`src/rtl/md4_engine.sv`:
```
`default_nettype none
// md4_engine: MD4 / NTLM hash engine, byte-stream in, 128-bit digest out, 1/2/4 steps per cycle.
// Optional MD4_ENGINE_CMP_EN adds TARGET_IN and a registered MATCH_OUT comparator.
module md4_engine #(
  parameter int STEPS_PER_CYCLE = 1,
  parameter int LEN_W           = 32
) (
  input  logic             CLK,
  input  logic             RESET_N,
  input  logic             START_IN,
  input  logic             NTLM_IN,
  input  logic [LEN_W-1:0] LEN_IN,
  input  logic [7:0]       IN_DATA,
  input  logic             IN_VALID,
  output logic             IN_READY,
  output logic             BUSY_OUT,
  output logic [127:0]     DIGEST_OUT,
  output logic             DIGEST_VALID,
  input  logic             DIGEST_READY
`ifdef MD4_ENGINE_CMP_EN
  ,
  input  logic [127:0]     TARGET_IN,
  output logic             MATCH_OUT
`endif
);

  localparam int S         = STEPS_PER_CYCLE;
  localparam int LAST_STEP = 48 - S;

  localparam logic [31:0] IV_A = 32'h67452301;
  localparam logic [31:0] IV_B = 32'hefcdab89;
  localparam logic [31:0] IV_C = 32'h98badcfe;
  localparam logic [31:0] IV_D = 32'h10325476;

  if (!(S == 1 || S == 2 || S == 4)) begin : g_bad_steps
    $error("md4_engine: STEPS_PER_CYCLE must be 1, 2 or 4");
  end

  typedef enum logic [2:0] {
    ST_IDLE  = 3'd0,
    ST_LOAD  = 3'd1,
    ST_PAD   = 3'd2,
    ST_ROUND = 3'd3,
    ST_ADD   = 3'd4,
    ST_OUT   = 3'd5
  } state_t;

  state_t           state_q, state_d;
  logic             ntlm_q;
  logic [LEN_W-1:0] rem_q;
  logic [LEN_W:0]   efflen_q;
  logic [6:0]       ptr_q;
  logic [511:0]     blk_q;
  logic [31:0]      a_q, b_q, c_q, d_q;
  logic [31:0]      wa_q, wb_q, wc_q, wd_q;
  logic [5:0]       step_q;
  logic             padded_q;
  logic             last_q;

  logic             accept;
  logic [63:0]      bitlen;
  logic [31:0]      sum_a, sum_b, sum_c, sum_d;

  function automatic logic [3:0] word_sel(input logic [5:0] i);
    logic [3:0] j;
    j = i[3:0];
    case (i[5:4])
      2'd0:    word_sel = j;
      2'd1:    word_sel = {j[1:0], j[3:2]};
      default: word_sel = {j[0], j[1], j[2], j[3]};
    endcase
  endfunction

  function automatic logic [4:0] shamt(input logic [5:0] i);
    case ({i[5:4], i[1:0]})
      4'b0000: shamt = 5'd3;
      4'b0001: shamt = 5'd7;
      4'b0010: shamt = 5'd11;
      4'b0011: shamt = 5'd19;
      4'b0100: shamt = 5'd3;
      4'b0101: shamt = 5'd5;
      4'b0110: shamt = 5'd9;
      4'b0111: shamt = 5'd13;
      4'b1000: shamt = 5'd3;
      4'b1001: shamt = 5'd9;
      4'b1010: shamt = 5'd11;
      default: shamt = 5'd15;
    endcase
  endfunction

  function automatic logic [31:0] bool_f(input logic [5:0] i, input logic [31:0] b,
                                         input logic [31:0] c, input logic [31:0] d);
    case (i[5:4])
      2'd0:    bool_f = (b & c) | (~b & d);
      2'd1:    bool_f = (b & c) | (b & d) | (c & d);
      default: bool_f = b ^ c ^ d;
    endcase
  endfunction

  function automatic logic [31:0] round_k(input logic [5:0] i);
    case (i[5:4])
      2'd0:    round_k = 32'h00000000;
      2'd1:    round_k = 32'h5a827999;
      default: round_k = 32'h6ed9eba1;
    endcase
  endfunction

  function automatic logic [31:0] rotl(input logic [31:0] x, input logic [4:0] s);
    logic [63:0] t;
    t = {x, x} << s;
    return t[63:32];
  endfunction

  // Chain of S combinational steps; the tuple rotates (a,b,c,d) -> (d,a',b,c) after each step.
  logic [31:0] ra [S+1];
  logic [31:0] rb [S+1];
  logic [31:0] rc [S+1];
  logic [31:0] rd [S+1];

  assign ra[0] = wa_q;
  assign rb[0] = wb_q;
  assign rc[0] = wc_q;
  assign rd[0] = wd_q;

  for (genvar g = 0; g < S; g++) begin : g_step
    logic [5:0]  idx;
    logic [31:0] x;
    logic [31:0] sum;
    assign idx     = step_q + 6'(g);
    assign x       = blk_q[{word_sel(idx), 5'b00000} +: 32];
    assign sum     = ra[g] + bool_f(idx, rb[g], rc[g], rd[g]) + x + round_k(idx);
    assign ra[g+1] = rd[g];
    assign rb[g+1] = rotl(sum, shamt(idx));
    assign rc[g+1] = rb[g];
    assign rd[g+1] = rc[g];
  end

  assign accept = IN_VALID & IN_READY;
  assign bitlen = 64'(efflen_q) << 3;
  assign sum_a  = a_q + wa_q;
  assign sum_b  = b_q + wb_q;
  assign sum_c  = c_q + wc_q;
  assign sum_d  = d_q + wd_q;

  always_ff @(posedge CLK) begin
    if (!RESET_N) state_q <= ST_IDLE;
    else          state_q <= state_d;
  end

  always_comb begin
    state_d      = state_q;
    IN_READY     = 1'b0;
    BUSY_OUT     = (state_q != ST_IDLE);
    DIGEST_VALID = 1'b0;
    DIGEST_OUT   = '0;
    case (state_q)
      ST_IDLE:  if (START_IN) state_d = ST_LOAD;
      ST_LOAD: begin
        IN_READY = (rem_q != '0) && !ptr_q[6];
        if (ptr_q[6])          state_d = ST_ROUND;
        else if (rem_q == '0)  state_d = ST_PAD;
      end
      ST_PAD:   state_d = ST_ROUND;
      ST_ROUND: if (step_q == 6'(LAST_STEP)) state_d = ST_ADD;
      ST_ADD: begin
        // A full final block leaves padding (or the length-only block) still to do.
        if (rem_q != '0)  state_d = ST_LOAD;
        else if (!last_q) state_d = ST_PAD;
        else              state_d = ST_OUT;
      end
      ST_OUT: begin
        DIGEST_VALID = 1'b1;
        DIGEST_OUT   = {d_q, c_q, b_q, a_q};
        if (DIGEST_READY) state_d = ST_IDLE;
      end
      default:  state_d = ST_IDLE;
    endcase
  end

  always_ff @(posedge CLK) begin
    if (!RESET_N) begin
      ntlm_q   <= 1'b0;
      rem_q    <= '0;
      efflen_q <= '0;
      ptr_q    <= '0;
      blk_q    <= '0;
      a_q      <= IV_A;
      b_q      <= IV_B;
      c_q      <= IV_C;
      d_q      <= IV_D;
      wa_q     <= IV_A;
      wb_q     <= IV_B;
      wc_q     <= IV_C;
      wd_q     <= IV_D;
      step_q   <= '0;
      padded_q <= 1'b0;
      last_q   <= 1'b0;
    end else begin
      case (state_q)
        ST_IDLE: if (START_IN) begin
          ntlm_q   <= NTLM_IN;
          rem_q    <= LEN_IN;
          efflen_q <= NTLM_IN ? {LEN_IN, 1'b0} : {1'b0, LEN_IN};
          ptr_q    <= '0;
          blk_q    <= '0;
          a_q      <= IV_A;
          b_q      <= IV_B;
          c_q      <= IV_C;
          d_q      <= IV_D;
          wa_q     <= IV_A;
          wb_q     <= IV_B;
          wc_q     <= IV_C;
          wd_q     <= IV_D;
          step_q   <= '0;
          padded_q <= 1'b0;
          last_q   <= 1'b0;
        end
        ST_LOAD: if (accept) begin
          // The UTF-16LE high byte is already zero in the cleared buffer.
          blk_q[{ptr_q[5:0], 3'b000} +: 8] <= IN_DATA;
          ptr_q <= ptr_q + (ntlm_q ? 7'd2 : 7'd1);
          rem_q <= rem_q - LEN_W'(1);
        end
        ST_PAD: begin
          if (!padded_q) begin
            blk_q[{ptr_q[5:0], 3'b000} +: 8] <= 8'h80;
            padded_q <= 1'b1;
            if (ptr_q[5:0] <= 6'd55) begin
              blk_q[511:448] <= bitlen;
              last_q         <= 1'b1;
            end
          end else begin
            blk_q[511:448] <= bitlen;
            last_q         <= 1'b1;
          end
        end
        ST_ROUND: begin
          step_q <= step_q + 6'(S);
          wa_q   <= ra[S];
          wb_q   <= rb[S];
          wc_q   <= rc[S];
          wd_q   <= rd[S];
        end
        ST_ADD: begin
          a_q    <= sum_a;
          b_q    <= sum_b;
          c_q    <= sum_c;
          d_q    <= sum_d;
          wa_q   <= sum_a;
          wb_q   <= sum_b;
          wc_q   <= sum_c;
          wd_q   <= sum_d;
          blk_q  <= '0;
          ptr_q  <= '0;
          step_q <= '0;
        end
        default: ;
      endcase
    end
  end

`ifdef MD4_ENGINE_CMP_EN
  logic match_q;

  always_ff @(posedge CLK) begin
    if (!RESET_N)
      match_q <= 1'b0;
    else if (state_q == ST_ADD && state_d == ST_OUT)
      match_q <= ({sum_d, sum_c, sum_b, sum_a} == TARGET_IN);
    else if (state_q == ST_OUT && DIGEST_READY)
      match_q <= 1'b0;
  end

  assign MATCH_OUT = match_q;
`endif

endmodule
`default_nettype wire

```
`config.mk`:
```
export PLATFORM = ihp-sg13g2
export DESIGN_NAME = md4_engine
export DESIGN_NICKNAME = d
export VERILOG_FILES = /design/src/rtl/md4_engine.sv
export SDC_FILE = /design/constraint.sdc
export NUM_CORES = 2
export LEC_CHECK = 0
export CORE_ASPECT_RATIO = 0.8
export CORE_UTILIZATION = 60
export CTS_BUF_LIST = sg13g2_buf_16
export CTS_CLUSTER_SIZE = 4
export DETAILED_ROUTE_END_ITERATION = 10
export DONT_BUFFER_PORTS = 1
export HOLD_SLACK_MARGIN = 0.12
export MAX_ROUTING_LAYER = Metal4
export PLACE_DENSITY = 0.85
export SETUP_SLACK_MARGIN = 0.1
export SYNTH_ARGS = -nofsm -noshare
export SYNTH_HDL_FRONTEND = slang
export SYNTH_SLANG_ARGS = --single-unit
```
`constraint.sdc`:
```
create_clock -name CLK -period 6.7 [get_ports CLK]
set_input_delay 1.005 -clock CLK [delete_from_list [all_inputs] [get_ports CLK]]
set_output_delay 1.005 -clock CLK [all_outputs]
set_load 0.005 [all_outputs]
```
==> results.py <==
metrics = {
    "timing": {
        "finalSetupTns_ns": 0,
        "maxSlewHeadroom": 0.488,
        "worstMarginPinSlew_ns": 1.28,
        "timing.fmax_ghz": 0.172,
        "min_period_ns": 5.82,
        "finClkSkew_ns": 0.0619,
        "fanout_violations": 1,
        "setup_viol": 0,
        "finalHoldViolCount": 0,
        "fin_crit_sh": 0.869,
        "rsz0062_at_grt": "false",
        "maxSlewViolCount": 0,
    },
    "placed_design": {
        "dp_hpwl_mm": 244,
        "dp.cells": 8706,
        "gp_congestion": 0.770,
        "port_buffers": 0,
    },
    "setup_path": {
        "crit_required_ns": 7.01,
        "critPathLaunchType": "flip-flop",
        "critPathMaxFanout": 8,
        "path_class": "flip-flop to flip-flop",
        "crit_path_end_kind": "flip-flop",
        "arrival_ns": 6.13,
    },
    "layout": {
        "fill_cells": 8950,
        "fin_util": 0.667,
        "drive_gt1_frac": 0.0340,
        "nNetsFinal": 9017,
        "final_cells": 8979,
        "antennaDiodeCount": 0,
        "area_delta_synth_final_pct": 10.2,
    },
    "detailed_routing": {
        "dr.pass1.iters": 8,
        "route.detailed.drc": 0,
        "wl_per_cell_um": 36.0,
        "drtAntennaViolNets": 0,
        "vias": 66600,
        "drtIter0Drc": 7559,
        "drt_wl_total_mm": 324,
        "avgViaCountPerCell": 7.42,
    },
    "floorplanning": {
        "pin_count": 177,
        "core_mm2": 0.195,
        "die_w_um": 530,
        "row_count": 104,
        "nWellTaps": 0,
        "die_y_um": 431,
        "die_area_mm2": 0.229,
        "start_util": 0.606,
    },
    "synth": {
        "yosysTopAreaCell": "dfrbpq_1",
        "synth-main-ff-cell": "dfrbpq_1",
        "yosys.area.top_type_share": 0.356,
        "ys_seq_elements": 856,
        "synth-seq-area-share": 0.356,
        "synth_cells": 8424,
        "postSynthAreaPerCell_um2": 14.0,
        "yosysMostFrequentCell": "nor2_1",
        "yosys_warnings": 1,
        "synth_area_leaders": "dfrbpq_1 (36%), nor2_1 (7.4%), a22oi_1 (6.5%)",
        "synth_common_cells": "nor2_1 (1208), dfrbpq_1 (856), buf_1 (854), a22oi_1 (708), o21ai_1 (648)",
        "yosysUniqueCellTypes": 40,
        "netlist_area_mm2": 0.118,
    },
    "clock_network": {
        "cts_max_level": 5,
        "cts_resized": 0,
        "cts_hold_buf": 0,
        "clk_pin_slew_ns": 0.02,
        "clockBufferDepth": 4,
        "cts_root_buf": "buf_16",
        "insertion_delay_ns": 0.48,
        "postCtsSetupRepairBufs": 0,
        "tritoncts": "built",
        "clkSinkCount": 856,
        "cts_made_buffers": 263,
    },
    "grt": {
        "grt_max_degree": 126,
        "grt_pass1_vias": 61500,
        "grt_overflow": 0,
        "grt_pass1_wl_mm": 476,
        "antenna_found_initial": 0,
        "grt_usage": 0.241,
    },
    "flow_run": {
        "max_cap_viol_count": 0,
    },
    "status": {
        "violations": "max-fanout violations",
        "outcome": "complete, but fails checks",
    },
    "power_and_ir_drop": {
        "vdd_ir_drop_max_mv": 3.92,
        "power_density_mw_per_mm2": 141,
        "p_leak_nw": 4940,
    },
    "hold_path": {
        "hp-class": "flip-flop to flip-flop",
    },
}
## area by class of cell
type | instances | area (um^2) | share of cell area
clock buffer | 273 | 12400 | 0.0954
inverter | 251 | 1370 | 0.0105
tie | 856 | 6210 | 0.0478
sequential | 856 | 41900 | 0.323
timing repair buffer | 710 | 5160 | 0.0398
multi-input combinational | 6033 | 62800 | 0.484
## flip-flops by register name (all words and copies together), names as in the netlist, 7 cells and up, named ones only
register  count
ptr_q         7
wc_q         32
a_q          32
efflen_q     33
blk_q       512
rem_q        32
wa_q         32
wd_q         32
wb_q         32
c_q          32
d_q          32
b_q          32
## layout by cell type, fill, tap and decap left out, drive strengths merged
cell type and instances:
nor4 81, and4 14, a21oi 500, or3 31, nor3 224, and2 294, nand3 146, buf 983
nor2b 140, xor2 122, nand2b 134, tiehi 856, o21ai 648, mux2 259, dfrbpq 856, a221oi 187
nand3b 77, nand4 40, or2 129, and3 53, xnor2 307, inv 251, nor2 1210, nand2 517
a22oi 708, mux4 92, or4 20, a21o 100
## worst max-delay path, stage by stage (launching register included)
cell and delay, ns:
dfrbpq_1 0.21, buf_1 0.17, mux2_1 0.18, mux2_1 0.31, buf_1 0.28, buf_2 0.22
buf_2 0.20, buf_1 0.27, buf_1 0.37, mux4_1 0.33, mux2_1 0.14, mux2_1 0.25
xnor2_1 0.20, xnor2_1 0.14, xnor2_1 0.22, xor2_1 0.36, nand3_1 0.23, or3_1 0.27
and2_1 0.11, o21ai_1 0.10, o21ai_1 0.16, mux2_1 0.19, or4_1 0.22, a21o_1 0.16
a221oi_1 0.24, or3_1 0.15
## layer usage
| layer | vias up | track usage | wire (um) |
|---|---|---|---|
| Metal5 | - | - | 0 |
| Metal1 | 29800 | - | - |
| Metal4 | 0 | 0.0102 | 33200 |
| Metal2 | 31300 | 0.396 | 136000 |
| Metal3 | 5531 | 0.303 | 155000 |
## metrics by stage
stage / hold slack [ns] / instance area (um^2) / total power, mW / worst slack [ns]
finish: 0.293 / 130000 / 18.3 / 0.877
global route: 0.309 / 130000 / 18.7 / 0.709
CTS: 0.291 / 130000 / 18.1 / 1.12
detailed placement: 0.282 / 117000 / 9.97 / 1.16
global placement: 0.274 / 117000 / 9.87 / 1.42
floorplan: 0.261 / 124000 / 9.47 / 2.97
## logic make-up (layout without fill, tap and decap cells)
logic type | Yosys count | after routing | synth area share
mux | 351 | 351 | 0.0697
other cells | 1 | 856 | 0.0000616
compound gates | 2143 | 2143 | 0.188
simple gates | 3110 | 3110 | 0.222
xor+xnor | 429 | 429 | 0.0529
buf+inv | 1534 | 1234 | 0.111
flops | 856 | 856 | 0.356
## report_power, final
part	switching, mW	internal, mW	total, mW
Sequential	0.125	7.02	7.14
Clock	2.29	5.90	8.20
Combinational	2.00	1.01	3.01
## final timing paths
kind | endpoint | cells past startpoint | slack (ns) | startpoint
hold reg to reg | blk_q[71]$_SDFFE_PN0P_ | 2 | 0.29 | blk_q[71]$_SDFFE_PN0P_
setup / recovery | wb_q[0]$_SDFFE_PN1P_ | 25 | 0.88 | step_q[2]$_SDFFE_PN0P_
setup reg to reg | wb_q[0]$_SDFFE_PN1P_ | 25 | 0.88 | step_q[2]$_SDFFE_PN0P_
hold / removal | blk_q[71]$_SDFFE_PN0P_ | 2 | 0.29 | blk_q[71]$_SDFFE_PN0P_
Power figures use the tool's default switching activity.
